This design was run with modified .lib files in place of the original ASAP7 PDK's. Gate delays, capacitances and power were changed (see the excerpt below), so these are not the results of the original ASAP7. The PDK's .lef, .gds and wire RC files are unchanged.

==> config.mk <==
export PLATFORM = asap7
export DESIGN_NAME = usb_tx_encoder
export DESIGN_NICKNAME = d
export VERILOG_FILES = /design/src/rtl/usb_tx_encoder.sv
export SDC_FILE = /design/constraint.sdc
export NUM_CORES = 1
export LEC_CHECK = 0
export BUFFER_PORTS_ARGS = -buffer_cell BUFx4_ASAP7_75t_R
export CORE_ASPECT_RATIO = 1.25
export CORE_MARGIN = 2
export CORE_UTILIZATION = 50
export CORNER = TC
export CTS_BUF_LIST = BUFx4_ASAP7_75t_R
export DETAILED_ROUTE_END_ITERATION = 8
export PLACE_DENSITY = 0.69
export SLEW_MARGIN = 25
export SYNTH_ARGS = -nofsm -noshare
export SYNTH_HDL_FRONTEND = slang
export SYNTH_SLANG_ARGS = --single-unit
export TC_NLDM_LIB_FILES = /design/modified/asap7sc7p5t_AO_RVT_TT_nldm_211120.lib /design/modified/asap7sc7p5t_INVBUF_RVT_TT_nldm_220122.lib /design/modified/asap7sc7p5t_OA_RVT_TT_nldm_211120.lib /design/modified/asap7sc7p5t_SIMPLE_RVT_TT_nldm_211120.lib /design/modified/asap7sc7p5t_SEQ_RVT_TT_nldm_220123.lib
==> constraint.sdc <==
# times in ps, capacitances in fF
create_clock -name clk -period 539 [get_ports clk]
set_input_delay 53.9 -clock clk [delete_from_list [all_inputs] [get_ports clk]]
set_output_delay 53.9 -clock clk [all_outputs]
set_load 1 [all_outputs]
==> src/rtl/usb_tx_encoder.sv <==
`default_nettype none
// ============================================================================
// Module      : usb_tx_encoder
// Description : USB transmit line encoder. Consumes the serial bit stream of
//               an upstream parallel-to-serial shift register, applies bit
//               stuffing (a 0 after six consecutive 1s) and NRZI encoding,
//               drives D+/D-, and appends end-of-packet signalling
//               (SE0 for EOP_SE0_BITS bit periods, then one J bit).
// Revision    : 1.0 - initial release
// ----------------------------------------------------------------------------
// Ports:
//   clk          in   system clock, rising edge
//   rst          in   synchronous active-high reset
//   tx_start     in   one-cycle packet start request, honoured only when idle
//   serial_in    in   current data bit from the shift register
//   last_bit     in   high while serial_in carries the final data bit
//   shift_enable out  one-cycle pulse advancing the shift register
//   dplus_out    out  D+ line drive
//   dminus_out   out  D- line drive
//   tx_busy      out  high from start acceptance until IDLE is re-entered
//   tx_done      out  one-cycle pulse on return to IDLE
//   tx_oe        out  (only with USB_TX_OE_EN) registered output enable
// Optional feature macro: USB_TX_OE_EN adds the tx_oe output.
// ============================================================================
module usb_tx_encoder #(
    parameter int CLKS_PER_BIT = 8,  // 2..255
    parameter int EOP_SE0_BITS = 2   // 1..3
) (
    input  logic clk,
    input  logic rst,
    input  logic tx_start,
    input  logic serial_in,
    input  logic last_bit,
    output logic shift_enable,
    output logic dplus_out,
    output logic dminus_out,
    output logic tx_busy,
`ifdef USB_TX_OE_EN
    output logic tx_oe,
`endif
    output logic tx_done
);

    localparam logic [7:0] c_tick_max = 8'(CLKS_PER_BIT - 1);
    localparam logic [1:0] c_eop_last = 2'(EOP_SE0_BITS - 1);

    typedef enum logic [2:0] {
        S_IDLE    = 3'd0,
        S_DATA    = 3'd1,
        S_STUFF   = 3'd2,
        S_EOP_SE0 = 3'd3,
        S_EOP_J   = 3'd4
    } state_e;

    state_e     state_q, state_d;
    logic [7:0] timer_q, timer_d;
    logic [2:0] ones_q, ones_d;
    logic [1:0] eop_q, eop_d;
    logic       last_q, last_d;
    logic       dp_q, dp_d;
    logic       dm_q, dm_d;
    logic       shift_q, shift_d;
    logic       done_q, done_d;
    logic       w_tick;
    logic       w_data_dec;

    assign w_tick = (timer_q == c_tick_max);

    always_comb begin
        state_d    = state_q;
        timer_d    = (state_q == S_IDLE || w_tick) ? 8'd0 : timer_q + 8'd1;
        ones_d     = ones_q;
        eop_d      = eop_q;
        last_d     = last_q;
        dp_d       = dp_q;
        dm_d       = dm_q;
        shift_d    = 1'b0;
        done_d     = 1'b0;
        w_data_dec = 1'b0;

        case (state_q)
            S_IDLE: begin
                if (tx_start) begin
                    w_data_dec = 1'b1;
                end
            end
            S_DATA: begin
                if (w_tick) begin
                    // Stuffing outranks the end check so a final run of six
                    // 1s still gets its stuff bit before EOP.
                    if (ones_q == 3'd6) begin
                        state_d = S_STUFF;
                        ones_d  = 3'd0;
                        dp_d    = ~dp_q;
                        dm_d    = ~dm_q;
                    end else if (last_q) begin
                        state_d = S_EOP_SE0;
                        eop_d   = 2'd0;
                        dp_d    = 1'b0;
                        dm_d    = 1'b0;
                    end else begin
                        w_data_dec = 1'b1;
                    end
                end
            end
            S_STUFF: begin
                if (w_tick) begin
                    // last_q still holds the flag of the bit that preceded
                    // the stuff bit.
                    if (last_q) begin
                        state_d = S_EOP_SE0;
                        eop_d   = 2'd0;
                        dp_d    = 1'b0;
                        dm_d    = 1'b0;
                    end else begin
                        w_data_dec = 1'b1;
                    end
                end
            end
            S_EOP_SE0: begin
                if (w_tick) begin
                    if (eop_q == c_eop_last) begin
                        state_d = S_EOP_J;
                        dp_d    = 1'b1;
                        dm_d    = 1'b0;
                    end else begin
                        eop_d = eop_q + 2'd1;
                    end
                end
            end
            S_EOP_J: begin
                if (w_tick) begin
                    state_d = S_IDLE;
                    done_d  = 1'b1;
                    ones_d  = 3'd0;
                    last_d  = 1'b0;
                end
            end
            default: begin
                state_d = S_IDLE;
                dp_d    = 1'b1;
                dm_d    = 1'b0;
            end
        endcase

        // Shared data-bit decision: NRZI toggles on 0 and holds on 1.
        if (w_data_dec) begin
            state_d = S_DATA;
            last_d  = last_bit;
            shift_d = 1'b1;
            if (serial_in) begin
                ones_d = ones_q + 3'd1;
            end else begin
                ones_d = 3'd0;
                dp_d   = ~dp_q;
                dm_d   = ~dm_q;
            end
        end
    end

    always_ff @(posedge clk) begin
        if (rst) begin
            state_q <= S_IDLE;
            timer_q <= 8'd0;
            ones_q  <= 3'd0;
            eop_q   <= 2'd0;
            last_q  <= 1'b0;
            dp_q    <= 1'b1;
            dm_q    <= 1'b0;
            shift_q <= 1'b0;
            done_q  <= 1'b0;
        end else begin
            state_q <= state_d;
            timer_q <= timer_d;
            ones_q  <= ones_d;
            eop_q   <= eop_d;
            last_q  <= last_d;
            dp_q    <= dp_d;
            dm_q    <= dm_d;
            shift_q <= shift_d;
            done_q  <= done_d;
        end
    end

`ifdef USB_TX_OE_EN
    logic tx_oe_q;

    // Rises with the first data bit, falls on the edge entering IDLE.
    always_ff @(posedge clk) begin
        if (rst) begin
            tx_oe_q <= 1'b0;
        end else if (state_q == S_IDLE && tx_start) begin
            tx_oe_q <= 1'b1;
        end else if (state_d == S_IDLE) begin
            tx_oe_q <= 1'b0;
        end
    end

    assign tx_oe = tx_oe_q;
`endif

    assign shift_enable = shift_q;
    assign dplus_out    = dp_q;
    assign dminus_out   = dm_q;
    assign tx_busy      = (state_q != S_IDLE);
    assign tx_done      = done_q;

endmodule
`default_nettype wire

==> asap7_excerpts/config.mk <==
# Excerpt of asap7/config.mk
# The design's config.mk overrides what is set with ?=.
export DONT_USE_CELLS          = *x1p*_ASAP7* *xp*_ASAP7*
export DONT_USE_CELLS          += SDF* ICG*
export PLACE_DENSITY ?= 0.60
export MIN_ROUTING_LAYER       ?= M2
export MIN_CLK_ROUTING_LAYER   ?= M4
export MAX_ROUTING_LAYER       ?= M7
==> asap7_excerpts/tech.lef <==
# Excerpt of asap7/lef/asap7_tech_1x_201209.lef
LAYER M2
  TYPE ROUTING ;
  DIRECTION HORIZONTAL ;
  WIDTH 0.018 ;
  PITCH 0.045 0.036 ;
END M2
LAYER M3
  TYPE ROUTING ;
  DIRECTION VERTICAL ;
  PITCH 0.036 ;
  WIDTH 0.018 ;
END M3
LAYER M4
  TYPE ROUTING ;
  DIRECTION HORIZONTAL ;
  PITCH 0.048 ;
  WIDTH 0.024 ;
END M4
LAYER M5
  TYPE ROUTING ;
  DIRECTION VERTICAL ;
  PITCH 0.048 ;
  WIDTH 0.024 ;
END M5
LAYER M6
  TYPE ROUTING ;
  DIRECTION HORIZONTAL ;
  PITCH 0.064 ;
  WIDTH 0.032 ;
END M6
LAYER M7
  TYPE ROUTING ;
  DIRECTION VERTICAL ;
  PITCH 0.064 ;
  WIDTH 0.032 ;
  TYPE ROUTING ;
  DIRECTION VERTICAL ;
END M7
# Excerpt of asap7/lef/asap7sc7p5t_28_R_1x_220121a.lef
SITE asap7sc7p5t
  CLASS CORE ;
  SIZE 0.054 BY 0.270 ;
END asap7sc7p5t
==> asap7_excerpts/setRC.tcl <==
# Excerpt of asap7/setRC.tcl
# kohm/um and fF/um, for estimates until the routed wires are extracted.
set_layer_rc -layer M2 -resistance 4.62311E-02 -capacitance 1.84542E-01
set_layer_rc -layer M3 -resistance 3.63251E-02 -capacitance 1.53955E-01
set_layer_rc -layer M4 -resistance 2.03083E-02 -capacitance 1.89434E-01
set_layer_rc -layer M5 -resistance 1.93005E-02 -capacitance 1.71593E-01
set_layer_rc -layer M6 -resistance 1.18619E-02 -capacitance 1.76146E-01
set_layer_rc -layer M7 -resistance 1.25311E-02 -capacitance 1.47030E-01
set_wire_rc -signal -resistance 3.23151E-02 -capacitance 1.73323E-01
set_wire_rc -clock -resistance 5.13971E-02 -capacitance 1.44549E-01
==> asap7_excerpts/modified/cells.lib <==
/* modified .lib: these are not the original PDK's values */
/* Excerpt of the modified library that the flow read. It holds, for a selection of cell families,
   the type with the most instances after synthesis of run 1. It also covers part of the worst setup
   path after layout of run 1. Some of that path's arcs have their delay table, with only the index
   points near the path's slews and loads. Where several tables fit an arc's edges, the slowest sets
   its delay; tables that set no delay on this path are left out. Further tables are examples, with
   their first few index points only. Units and nominal conditions, the same in each file, are given
   once. Everything else is left out. */
/* /design/modified/asap7sc7p5t_AO_RVT_TT_nldm_211120.lib (modified) */
library (asap7sc7p5t_AO_RVT_TT_nldm_211120) {
  delay_model : table_lookup;
  capacitive_load_unit (1,ff);
  leakage_power_unit : "1pW";
  time_unit : "1ps";
  voltage_unit : "1V";
  nom_voltage : 0.7;
  lu_table_template (delay_template_7x7_x1) {
    variable_1 : input_net_transition;
    variable_2 : total_output_net_capacitance;
  }
  cell (AO21x1_ASAP7_75t_R) {
    area : 0.08748;
    leakage_power () {
      value : 54.5999;
    }
    pin (Y) {
      direction : output;
      function : "(A1 * A2) + (B)";
    }
    pin (A1) {
      direction : input;
      capacitance : 0.389217;
      rise_capacitance : 0.389217;
      fall_capacitance : 0.383235;
    }
    pin (A2) {
      direction : input;
      capacitance : 0.399014;
      rise_capacitance : 0.399014;
      fall_capacitance : 0.398727;
    }
    pin (B) {
      direction : input;
      capacitance : 0.399516;
      rise_capacitance : 0.395157;
      fall_capacitance : 0.399516;
    }
  }
  cell (AOI221x1_ASAP7_75t_R) {
    area : 0.20412;
    pin (Y) {
      direction : output;
      function : "(!A1 * !B1 * !C) + (!A1 * !B2 * !C) + (!A2 * !B1 * !C) + (!A2 * !B2 * !C)";
      timing () {
        related_pin : "B2";
        timing_sense : negative_unate;
        timing_type : combinational;
        when : "(A1 * !A2 * B1 * !C)";
        cell_fall (delay_template_7x7_x1) {
          index_1 ("20, 40, 80, 160");
          index_2 ("0.72, 1.44");
          values ( \
            "33.1585, 41.9239", \
            "40.7076, 50.5374", \
            "52.3239, 64.0906", \
            "69.5264, 84.4536" \
          );
        }
      }
    }
    pin (A1) {
      direction : input;
      capacitance : 0.617594;
      rise_capacitance : 0.605899;
      fall_capacitance : 0.617594;
    }
    pin (A2) {
      direction : input;
      capacitance : 0.584823;
      rise_capacitance : 0.578751;
      fall_capacitance : 0.584823;
    }
    pin (B1) {
      direction : input;
      capacitance : 0.617372;
      rise_capacitance : 0.608663;
      fall_capacitance : 0.617372;
    }
    pin (B2) {
      direction : input;
      capacitance : 0.588773;
      rise_capacitance : 0.58443;
      fall_capacitance : 0.588773;
    }
    pin (C) {
      direction : input;
      capacitance : 0.608478;
      rise_capacitance : 0.608478;
      fall_capacitance : 0.607963;
    }
  }
}
/* /design/modified/asap7sc7p5t_INVBUF_RVT_TT_nldm_220122.lib (modified) */
library (asap7sc7p5t_INVBUF_RVT_TT_nldm_211120) {
  lu_table_template (delay_template_7x7_x1) {
    variable_1 : input_net_transition;
    variable_2 : total_output_net_capacitance;
  }
  cell (BUFx2_ASAP7_75t_R) {
    area : 0.0729;
    leakage_power () {
      value : 77.7628;
    }
    pin (Y) {
      direction : output;
      function : "A";
    }
    pin (A) {
      direction : input;
      capacitance : 0.507565;
      rise_capacitance : 0.507565;
      fall_capacitance : 0.507518;
    }
  }
  cell (BUFx3_ASAP7_75t_R) {
    area : 0.08748;
    pin (Y) {
      direction : output;
      function : "A";
      timing () {
        related_pin : "A";
        timing_sense : positive_unate;
        timing_type : combinational;
        cell_fall (delay_template_7x7_x1) {
          index_1 ("40, 80");
          index_2 ("1.44, 2.88");
          values ( \
            "43.1898, 46.7531", \
            "56.3071, 60.1406" \
          );
        }
      }
    }
    pin (A) {
      direction : input;
      capacitance : 0.59811;
      rise_capacitance : 0.59811;
      fall_capacitance : 0.598088;
    }
  }
  cell (INVx1_ASAP7_75t_R) {
    area : 0.04374;
    leakage_power () {
      value : 25.0678;
    }
    pin (Y) {
      direction : output;
      function : "!A";
    }
    pin (A) {
      direction : input;
      capacitance : 0.440149;
      rise_capacitance : 0.440149;
      fall_capacitance : 0.439949;
    }
  }
  cell (INVx2_ASAP7_75t_R) {
    area : 0.05832;
    pin (Y) {
      direction : output;
      function : "!A";
      timing () {
        related_pin : "A";
        timing_sense : negative_unate;
        timing_type : combinational;
        cell_rise (delay_template_7x7_x1) {
          index_1 ("10, 20");
          index_2 ("1.44, 2.88");
          values ( \
            "15.7308, 21.2561", \
            "21.0343, 28.1565" \
          );
        }
      }
    }
    pin (A) {
      direction : input;
      capacitance : 0.846895;
      rise_capacitance : 0.846895;
      fall_capacitance : 0.846043;
    }
  }
}
/* /design/modified/asap7sc7p5t_OA_RVT_TT_nldm_211120.lib (modified) */
library (asap7sc7p5t_OA_RVT_TT_nldm_211120) {
  lu_table_template (delay_template_7x7_x1) {
    variable_1 : input_net_transition;
    variable_2 : total_output_net_capacitance;
  }
  cell (OA211x2_ASAP7_75t_R) {
    area : 0.11664;
    leakage_power () {
      value : 72.8852;
    }
    pin (Y) {
      direction : output;
      function : "(A1 * B * C) + (A2 * B * C)";
      timing () {
        related_pin : "C";
        timing_sense : positive_unate;
        timing_type : combinational;
        when : "(A1 * A2 * B)";
        cell_fall (delay_template_7x7_x1) {
          index_1 ("20, 40");
          index_2 ("1.44, 2.88, 5.76");
          values ( \
            "65.2612, 71.5761, 81.5119", \
            "77.1497, 83.4553, 93.452" \
          );
        }
      }
    }
    pin (A1) {
      direction : input;
      capacitance : 0.468568;
      rise_capacitance : 0.463798;
      fall_capacitance : 0.468568;
    }
    pin (A2) {
      direction : input;
      capacitance : 0.496232;
      rise_capacitance : 0.495985;
      fall_capacitance : 0.496232;
    }
    pin (B) {
      direction : input;
      capacitance : 0.37806;
      rise_capacitance : 0.37806;
      fall_capacitance : 0.372047;
    }
    pin (C) {
      direction : input;
      capacitance : 0.388276;
      rise_capacitance : 0.388276;
      fall_capacitance : 0.380022;
    }
  }
}
/* /design/modified/asap7sc7p5t_SIMPLE_RVT_TT_nldm_211120.lib (modified) */
library (asap7sc7p5t_SIMPLE_RVT_TT_nldm_211120) {
  lu_table_template (delay_template_7x7_x1) {
    variable_1 : input_net_transition;
    variable_2 : total_output_net_capacitance;
  }
  power_lut_template (power_template_7x7_x1) {
    variable_1 : input_transition_time;
    variable_2 : total_output_net_capacitance;
  }
  cell (AND3x1_ASAP7_75t_R) {
    area : 0.08748;
    leakage_power () {
      value : 69.5244;
    }
    pin (Y) {
      direction : output;
      function : "(A * B * C)";
      timing () {
        related_pin : "A";
        timing_sense : positive_unate;
        timing_type : combinational;
        cell_rise (delay_template_7x7_x1) {
          index_1 ("10, 20, 40");
          index_2 ("2.88, 5.76, 11.52");
          values ( \
            "47.7949, 64.7275, 97.408", \
            "51.8261, 68.7239, 101.455", \
            "59.071, 75.9989, 108.676" \
          );
        }
      }
      internal_power () {
        related_pin : "C";
        rise_power (power_template_7x7_x1) {
          index_1 ("5, 10");
          index_2 ("0.72, 1.44, 2.88");
          values ( \
            "0.123072, 0.12844, 0.134211", \
            "0.119025, 0.124147, 0.129952" \
          );
        }
      }
    }
    pin (A) {
      direction : input;
      capacitance : 0.566165;
      rise_capacitance : 0.565538;
      fall_capacitance : 0.566165;
    }
    pin (B) {
      direction : input;
      capacitance : 0.530894;
      rise_capacitance : 0.530894;
      fall_capacitance : 0.519457;
    }
    pin (C) {
      direction : input;
      capacitance : 0.530198;
      rise_capacitance : 0.530198;
      fall_capacitance : 0.517706;
    }
  }
  cell (MAJx2_ASAP7_75t_R) {
    area : 0.13122;
    leakage_power () {
      value : 129.783;
    }
    pin (Y) {
      direction : output;
      function : "(A * B) + (A * C) + (B * C)";
      timing () {
        related_pin : "A";
        timing_sense : positive_unate;
        timing_type : combinational;
        cell_rise (delay_template_7x7_x1) {
          index_1 ("5, 10");
          index_2 ("1.44, 2.88");
          values ( \
            "28.1304, 33.122", \
            "30.0453, 35.027" \
          );
        }
      }
    }
    pin (A) {
      direction : input;
      capacitance : 0.639451;
      rise_capacitance : 0.639062;
      fall_capacitance : 0.639451;
    }
    pin (B) {
      direction : input;
      capacitance : 1.20665;
      rise_capacitance : 1.19708;
      fall_capacitance : 1.20665;
    }
    pin (C) {
      direction : input;
      capacitance : 1.02614;
      rise_capacitance : 1.02614;
      fall_capacitance : 1.02525;
    }
  }
  cell (NAND2x1_ASAP7_75t_R) {
    area : 0.08748;
    leakage_power () {
      value : 57.4784;
    }
    pin (Y) {
      direction : output;
      function : "(!A) + (!B)";
      timing () {
        related_pin : "A";
        timing_sense : negative_unate;
        timing_type : combinational;
        cell_rise (delay_template_7x7_x1) {
          index_1 ("5, 10, 20");
          index_2 ("0.72, 1.44");
          values ( \
            "12.6601, 16.2764", \
            "14.7528, 18.4879", \
            "19.2159, 22.8805" \
          );
        }
      }
      internal_power () {
        related_pin : "B";
        rise_power (power_template_7x7_x1) {
          index_1 ("5, 10");
          index_2 ("0.72, 1.44, 2.88");
          values ( \
            "0.310232, 0.322573, 0.332568", \
            "0.298027, 0.307696, 0.31888" \
          );
        }
      }
    }
    pin (A) {
      direction : input;
      capacitance : 0.782245;
      rise_capacitance : 0.782245;
      fall_capacitance : 0.753637;
    }
    pin (B) {
      direction : input;
      capacitance : 0.782361;
      rise_capacitance : 0.781186;
      fall_capacitance : 0.782361;
    }
  }
  cell (NOR3x1_ASAP7_75t_R) {
    area : 0.16038;
    leakage_power () {
      value : 74.0119;
    }
    pin (Y) {
      direction : output;
      function : "(!A * !B * !C)";
      timing () {
        related_pin : "A";
        timing_sense : negative_unate;
        timing_type : combinational;
        cell_rise (delay_template_7x7_x1) {
          index_1 ("5, 10");
          index_2 ("0.72, 1.44, 2.88");
          values ( \
            "15.4861, 20.5354, 30.3434", \
            "17.7621, 22.9514, 32.6866" \
          );
        }
      }
    }
    pin (A) {
      direction : input;
      capacitance : 1.1711;
      rise_capacitance : 1.1711;
      fall_capacitance : 1.16836;
    }
    pin (B) {
      direction : input;
      capacitance : 1.13761;
      rise_capacitance : 1.092;
      fall_capacitance : 1.13761;
    }
    pin (C) {
      direction : input;
      capacitance : 1.09933;
      rise_capacitance : 1.04891;
      fall_capacitance : 1.09933;
    }
  }
  cell (OR3x1_ASAP7_75t_R) {
    area : 0.08748;
    leakage_power () {
      value : 64.2112;
    }
    pin (Y) {
      direction : output;
      function : "(A) + (B) + (C)";
      timing () {
        related_pin : "A";
        timing_sense : positive_unate;
        timing_type : combinational;
        cell_rise (delay_template_7x7_x1) {
          index_1 ("5, 10, 20");
          index_2 ("0.72, 1.44");
          values ( \
            "15.3004, 18.8197", \
            "17.2275, 20.7401", \
            "20.5337, 24.0549" \
          );
        }
      }
    }
    pin (A) {
      direction : input;
      capacitance : 0.526443;
      rise_capacitance : 0.526443;
      fall_capacitance : 0.524577;
    }
    pin (B) {
      direction : input;
      capacitance : 0.492225;
      rise_capacitance : 0.482151;
      fall_capacitance : 0.492225;
    }
    pin (C) {
      direction : input;
      capacitance : 0.49248;
      rise_capacitance : 0.481466;
      fall_capacitance : 0.49248;
    }
  }
  cell (XOR2x2_ASAP7_75t_R) {
    area : 0.16038;
    leakage_power () {
      value : 153.149;
    }
    pin (Y) {
      direction : output;
      function : "(A * !B) + (!A * B)";
      timing () {
        related_pin : "A";
        timing_sense : positive_unate;
        timing_type : combinational;
        when : "!B";
        cell_rise (delay_template_7x7_x1) {
          index_1 ("5, 10");
          index_2 ("1.44, 2.88, 5.76");
          values ( \
            "43.8989, 51.344, 64.1036", \
            "46.1978, 53.6378, 66.3972" \
          );
        }
      }
    }
    pin (A) {
      direction : input;
      capacitance : 0.699836;
      rise_capacitance : 0.637752;
      fall_capacitance : 0.699836;
    }
    pin (B) {
      direction : input;
      capacitance : 0.738744;
      rise_capacitance : 0.738744;
      fall_capacitance : 0.732896;
    }
  }
}
/* /design/modified/asap7sc7p5t_SEQ_RVT_TT_nldm_220123.lib (modified) */
library (asap7sc7p5t_SEQ_RVT_TT_nldm_220123) {
  lu_table_template (delay_template_7x7) {
    variable_1 : input_net_transition;
    variable_2 : total_output_net_capacitance;
  }
  power_lut_template (passive_power_template_7x1) {
    variable_1 : input_transition_time;
  }
  cell (DFFHQNx1_ASAP7_75t_R) {
    area : 0.2916;
    leakage_power () {
      value : 199.871;
    }
    pin (QN) {
      direction : output;
      function : "IQN";
      timing () {
        related_pin : "CLK";
        timing_sense : non_unate;
        timing_type : rising_edge;
        cell_fall (delay_template_7x7) {
          index_1 ("10, 20, 40");
          index_2 ("0.72, 1.44, 2.88, 5.76");
          values ( \
            "90.0284, 100.02, 115.905, 139.64", \
            "96.2768, 106.271, 122.153, 145.894", \
            "107.045, 117.024, 132.902, 156.647" \
          );
        }
      }
    }
    pin (CLK) {
      direction : input;
      capacitance : 0.327568;
      rise_capacitance : 0.327382;
      fall_capacitance : 0.327568;
      internal_power () {
        when : "(!D * !QN)";
        fall_power (passive_power_template_7x1) {
          index_1 ("5, 10");
          values ( \
            "0.975523, 0.969689" \
          );
        }
      }
    }
    pin (D) {
      direction : input;
      capacitance : 0.385587;
      rise_capacitance : 0.385587;
      fall_capacitance : 0.383437;
    }
    ff (IQN,IQNN) {
      clocked_on : "CLK";
      next_state : "!D";
    }
  }
}
Results with the modified .lib:
### Use of the excerpt's cells after synthesis of run 1

Instances and area:

| cell | count | area of all instances (um^2) |
|---|---|---|
| DFFHQNx1 | 21 | 6.124 |
| AND3x1 | 14 | 1.225 |
| NAND2x1 | 14 | 1.225 |
| INVx1 | 13 | 0.569 |
| AO21x1 | 8 | 0.700 |
| OR3x1 | 8 | 0.700 |
| BUFx2 | 6 | 0.437 |
| OA211x2 | 5 | 0.583 |
| NOR3x1 | 2 | 0.321 |
| XOR2x2 | 2 | 0.321 |
| AOI221x1 | 1 | 0.204 |
| MAJx2 | 1 | 0.131 |
| INVx2 | 1 | 0.058 |
| other types (17) | 47 | 5.336 |
| total | 143 | 17.933 |

### Slew, load and delay along the final worst setup path of run 1

Loads are pin plus wire capacitance. Wire resistance can move a delay away from a plain table lookup.

| start of the path | value |
|---|---|
| path type | reg-to-reg |
| launch clock arrival | 78.5 ps |

Arc by arc:

| cell | timing arc | transitions | wire delay to the input (ps) | input transition (ps) | output load (fF) | cell delay (ps) |
|---|---|---|---|---|---|---|
| DFFHQNx1 | CLK -> QN | rise -> fall | 0.0 | 29.1 | 2.11 | 118.5 |
| BUFx3 | A -> Y | fall -> fall | 0.1 | 57.8 | 2.16 | 50.8 |
| INVx2 | A -> Y | fall -> rise | 0.2 | 17.6 | 2.02 | 22.4 |
| AND3x1 | A -> Y | rise -> rise | 0.3 | 25.8 | 3.59 | 57.8 |
| AOI221x1 | B2 -> Y | rise -> fall | 0.7 | 56.3 | 1.19 | 52.4 |
| AO21x1 | A1 -> Y | fall -> fall | 0.1 | 80.8 | 2.21 | 88.2 |
| AO21x1 | B -> Y | fall -> fall | 0.2 | 43.3 | 1.14 | 63.2 |
| OA211x2 | C -> Y | fall -> fall | 0.1 | 27.5 | 0.51 | 65.6 |

| at the end point | value |
|---|---|
| arrival | 599.1 ps |
| required time | 616.8 ps |
| path slack | 17.6 ps |

Results with the modified .lib:
==> flow_metrics.tcl, run 1 <==
set metrics [dict create \
    synthesis.nets 148 \
    grt_pass1_vias 1187 \
    cts.sinks 21 \
    relSlewSlack 0.5951 \
    worstSetupPathType "reg2reg" \
    viasPerCell 6.333 \
    rsz0062_at_grt "no" \
    gr-usage-m3 0.08462 \
    cts_root_buf "BUFx4" \
    initial_core_util 0.5229 \
    grt_use_m4 0.01374 \
    p_sw_frac 0.1570 \
    cts_buffers 3 \
    place_congestion 0.5122 \
    worst_ep_required_time_ps 617 \
    globalRoute.totalOverflow 0 \
    postCtsHoldBufs 0 \
    cts_tree "done" \
    combPwrFrac 0.155 \
    wl_per_cell_um 1.612 \
    nFillCells 179 \
    finalHoldViolCount 0 \
    num_rows 24 \
    start_kind "flip-flop" \
    internal-power_uw 106.9 \
    core_area_um2 34.29 \
    dp_cells 196 \
    design.die.area_um2 100.1 \
    drv_slew 0 \
    crit_fanout 5 \
    power_leakage_nw 11.78 \
    pwr-share-clk 0.195 \
    seq_area_um2 6.153 \
    cp-end-kind "flip-flop" \
    cts.reportedPaths.clkPinSlew_ps 30 \
    maxCapViolations 0 \
    synth_area_per_cell_um2 0.1254 \
    synthDistinctLibCells 30 \
    busiest_layer "M3" \
    worst_pin_slew_ps 129.6 \
    htree_levels 1 \
    dieHeight_um 10.70 \
    first_pass_iters 3 \
    drive_above_1_share 0.3399 \
    powerDensity_nw_per_um2 6251 \
    syn_inst 143 \
    final_nets 159 \
    insertion_delay_ps 79 \
    fmax_mhz 1918 \
    synth-seq-cells 21 \
    grt_pass1_wl_um 531 \
    final_core_util 0.5918 \
    syn_area_um2 17.93 \
    status "finished, final reports clean" \
    m2_usage 0.08038 \
    p_sw_uw 19.92 \
    worst_ep_arrival_time_ps 599 \
    ant_nets 0 \
    diodes 0 \
    grt_max_degree 12 \
    portBuffers 9 \
    ios 10 \
    ir_worst_vdd_mv 2.386 \
    wl_um 324 \
    multi_input_area_um2 10.31 \
    final_cells 201 \
    ys_warn_count 1 \
    ys_seq_area_frac 0.3415 \
    grt_use_total 0.03960 \
    post-route-drc-count 0 \
    hold_class "in2reg" \
    pwr-share-seq 0.651 \
    clock_path_buffers 2 \
    vias 1273 \
    die_x_um 9.356 \
    fin_crit_ps 521.4 \
    drt_iter0_drc 19 \
    timing.final.crit_share 0.9673 \
    layout_setup_ws_ps 17.61 \
    dp_hpwl_um 255.2 \
    finalSetupViolCount 0 \
    tns_ps 0 \
    syn_to_final_growth_pct 13.17 \
    pre_cts_slack_ps 12.09 \
    clock_skew_ps 3.172 \
]
[layer usage]
metal  share of wire  wire, µm  vias up
M3              0.53       173       43
M5             0.022         7        0
M7                 0         0        -
M4             0.071        23        5
M2              0.37       120      710
M1                 -         -      515
M6                 0         0        0
[kinds of logic after synthesis]
kind of cell               count (synthesis)  synth area share
AOI/OAI and AO/OA                         34            0.2268
DFF                                       21            0.3415
buffers and inverters                     23           0.08374
adders and majority gates                  1          0.007317
xor gates and xnor gates                   3           0.02764
and+or+nand+nor                           61            0.3130
[worst max-delay path, cell delays in order (launching register included)]
cell and delay (ps):
DFFHQNx1 119, BUFx3 51, INVx2 22, AND3x1 58, AOI221x1 52, AO21x1 88
AO21x1 63, OA211x2 66
[layout by cell type, fill, tap and decap left out, drive strengths merged]
master / instances
OR4: 3
AND4: 4
AND5: 1
AOI221: 1
OA33: 1
AO22: 1
MAJ: 1
OA31: 1
DFFHQN: 21
AOI21: 4
AO21: 8
INV: 15
OR3: 8
OA21: 5
NOR2: 1
OA211: 5
AND2: 10
OAI21: 5
BUF: 18
XOR2: 3
NOR3: 2
AO32: 1
AOI211: 1
AO211: 1
AND3: 14
OR2: 4
NAND2: 14
[sequential cells by signal, indices dropped and copies added (netlist names)]
signal        flops
timer_q           8
ones_q            3
state_q           3
eop_q             2
dminus_out        1
dplus_out         1
last_q            1
shift_enable      1
tx_done           1
[cell usage after synthesis (all sizes together)]
master | count | area, µm²
BUF | 9 | 0.8748
AND4 | 4 | 0.4082
OAI21 | 5 | 0.5832
OR3 | 8 | 0.6998
XOR2 | 3 | 0.4957
NOR2 | 1 | 0.08748
AO32 | 1 | 0.1166
OR2 | 4 | 0.3499
AOI211 | 1 | 0.1750
DFFHQN | 21 | 6.124
AO211 | 1 | 0.2333
AO21 | 8 | 0.6998
OA31 | 1 | 0.2187
AND2 | 10 | 0.8748
AO22 | 1 | 0.1312
AND5 | 1 | 0.1166
AND3 | 14 | 1.225
OA211 | 5 | 0.5832
OA21 | 5 | 0.5103
OR4 | 3 | 0.3062
MAJ | 1 | 0.1312
AOI221 | 1 | 0.2041
NAND2 | 14 | 1.225
INV | 14 | 0.6269
AOI21 | 4 | 0.4666
NOR3 | 2 | 0.3208
OA33 | 1 | 0.1458
[stage by stage]
stage | hold slack [ps] | total power, mW | cell area, µm²
after global placement | 101.8 | 0.1049 | 19.81
after detailed placement | 102.5 | 0.1051 | 19.81
after CTS | 7.077 | 0.1265 | 20.16
after global routing | 3.967 | 0.1292 | 20.30
after floorplan | 59.00 | 0.1010 | 17.93
final | 3.158 | 0.1269 | 20.30
[power groups by stage]
stage,combinational [mW],clock [mW],sequential (mW)
CTS,0.0190,0.0248,0.0827
global route,0.0205,0.0261,0.0826
detailed placement,0.0189,0,0.0862
global placement,0.0188,0,0.0861
finish,0.0196,0.0247,0.0825
floorplan,0.0151,0,0.0859
[path summary, 6_finish.rpt]
path | from | endpoint | slack [ps] | depth (start not counted)
worst max-delay path | state_q[0] | ones_q[2] | 18 | 7
worst min-delay path | rst | state_q[2] | 3 | 3
worst max register to register | state_q[0] | ones_q[2] | 18 | 7
worst min register to register | timer_q[5] | timer_q[5] | 120 | 2
[cell type report]
type / count / share of cell area
well taps: 48 / 0.06897
repair buffers: 15 / 0.07112
clock inverters: 1 / 0.002155
clock buffers: 3 / 0.01509
multi-input cells: 99 / 0.5079
flip-flops and latches: 21 / 0.3032
inverters: 14 / 0.03161
[repair_timing]
action / 4_1_cts / 5_1_grt
setup buffers: 0 / 1
endpoints found under the setup margin: 0 / 2
gates resized for setup: 0 / 3
endpoints found under the hold margin: 0 / 0
Power figures use the tool's default switching activity.
==> run 2, diff against run 1 <==
--- a/config.mk
+++ b/config.mk
@@ -13,6 +13,7 @@
 export CTS_BUF_LIST = BUFx4_ASAP7_75t_R
 export DETAILED_ROUTE_END_ITERATION = 8
 export PLACE_DENSITY = 0.69
+export REMOVE_ABC_BUFFERS = 1
 export SLEW_MARGIN = 25
 export SYNTH_ARGS = -nofsm -noshare
 export SYNTH_HDL_FRONTEND = slang
Results with the modified .lib:
==> flow_metrics.tcl, run 2 (same netlist as run 1, synthesis figures left out) <==
set metrics [dict create \
    status "finished, final reports clean" \
    dp_hpwl_um 248.7 \
    cts_buffers 3 \
    post-route-drc-count 0 \
    drive_above_1_share 0.3333 \
    drt_iter0_drc 21 \
    ios 10 \
    postCtsHoldBufs 0 \
    num_rows 24 \
    wl_m3_um 155 \
    m2Wirelength_um 121 \
    wl_um 316 \
    insertion_delay_ps 79 \
    largest_register_ffs 8 \
    portBuffers 9 \
    diodes 0 \
    timing.final.crit_share 0.9789 \
    fmax_mhz 1895 \
    final_nets 159 \
    grt_pass1_wl_um 524 \
    relSlewSlack 0.6079 \
    routed-wl-m4_um 26 \
    worst_ep_required_time_ps 616 \
    cts_root_buf "BUFx4" \
    worst_ep_arrival_time_ps 604 \
    cts.reportedPaths.clkPinSlew_ps 30 \
    syn_to_final_growth_pct 13.42 \
    fin_crit_ps 527.6 \
    dieHeight_um 10.70 \
    design.die.area_um2 100.1 \
    worstSetupPathType "reg2reg" \
    final_common_cell "DFFHQNx1" \
    cp-end-kind "flip-flop" \
    clock_path_buffers 2 \
    cts.sinks 21 \
    grt_use_total 0.03988 \
    powerDensity_nw_per_um2 6221 \
    maxCapViolations 0 \
    regMostFlops "timer_q" \
    dp_cells 196 \
    rsz0062_at_grt "no" \
    finalHoldViolCount 0 \
    core_area_um2 34.29 \
    power_leakage_nw 11.89 \
    nFillCells 191 \
    place_congestion 0.5091 \
    grt_max_degree 13 \
    grt_pass1_vias 1188 \
    worst_pin_slew_ps 125.5 \
    clock_skew_ps 3.097 \
    cts_tree "done" \
    hold_class "in2reg" \
    wl_per_cell_um 1.572 \
    viasPerCell 6.154 \
    first_pass_iters 4 \
    initial_core_util 0.5229 \
    die_x_um 9.356 \
    finalSetupViolCount 0 \
    drv_slew 0 \
    start_kind "flip-flop" \
    crit_fanout 7 \
    ir_worst_vdd_mv 2.765 \
    layout_common_cells "DFFHQNx1, AND3x1, NAND2x1" \
    ant_nets 0 \
    globalRoute.totalOverflow 0 \
    htree_levels 1 \
    reg.largest.list "timer_q (8), ones_q (3), state_q (3)" \
    vias 1237 \
    tns_ps 0 \
    final_cells 201 \
]
[run 2: cell count changes in the layout (fill, tap and decap cells not counted)]
| cell | delta |
|---|---|
| BUFx3 | -1 |
| BUFx6f | +1 |
| DFFHQNx1 | +1 |
| DFFHQNx2 | -1 |
[run 2: cell type report]
type / count / area [µm²] / area share
multi-input combinational: 99 / 10.31 / 0.5068
sequential: 21 / 6.138 / 0.3018
timing repair buffer: 15 / 1.502 / 0.07384
tap: 48 / 1.400 / 0.06882
inverter: 14 / 0.6269 / 0.03082
clock buffer: 3 / 0.3062 / 0.01505
clock inverter: 1 / 0.05832 / 0.002867
[run 2: report_power, final]
group	internal [mW]	total, mW	leakage (nW)	switching (mW)
Sequential	0.0813	0.0826	4.08	0.00132
Clock	0.0137	0.0249	0.229	0.0112
Combinational	0.0117	0.0190	7.58	0.00725
[run 2: worst paths after layout]
path	from	slack, ps	to	cells past startpoint
worst max register to register	state_q[0]	11	ones_q[2]	7
worst min-delay path	rst	7	state_q[2]	3
worst min register to register	eop_q[1]	118	eop_q[1]	2
worst max-delay path	state_q[0]	11	ones_q[2]	7
[run 2: worst max-delay path, stage by stage (launching register included)]
cell and delay, ps:
DFFHQNx1 129, BUFx3 56, AND2x2 42, AND2x2 43, AOI221x1 41, AO21x1 84
AO21x1 63, OA211x2 65
[run 2: stage by stage]
step	total power, mW	instance area (µm²)	util	hold slack [ps]	setup slack, ps
finish	0.1265	20.34	0.5931	6.916	11.37
detailed placement	0.1051	19.81	0.5778	102.0	12.94
CTS	0.1269	20.18	0.5884	5.989	7.607
global placement	0.1049	19.81	0.5778	102.2	17.85
floorplan	0.09948	17.06	-	59.00	16.62
global route	0.1296	20.34	0.5931	5.450	0.3950
[run 2: layer usage]
metal	up-vias	GRT usage	share of wire
M3	59	0.08000	0.49
M6	0	0	0
M2	653	0.08286	0.38
M5	0	0.01573	0.035
M4	10	0.01455	0.082
M7	-	0	0
M1	515	-	-
[run 2: repair_timing]
| item | CTS | global route |
|---|---|---|
| endpoints found under the setup margin | 0 | 1 |
| resized for setup | 0 | 1 |
| setup buffers | 0 | 1 |
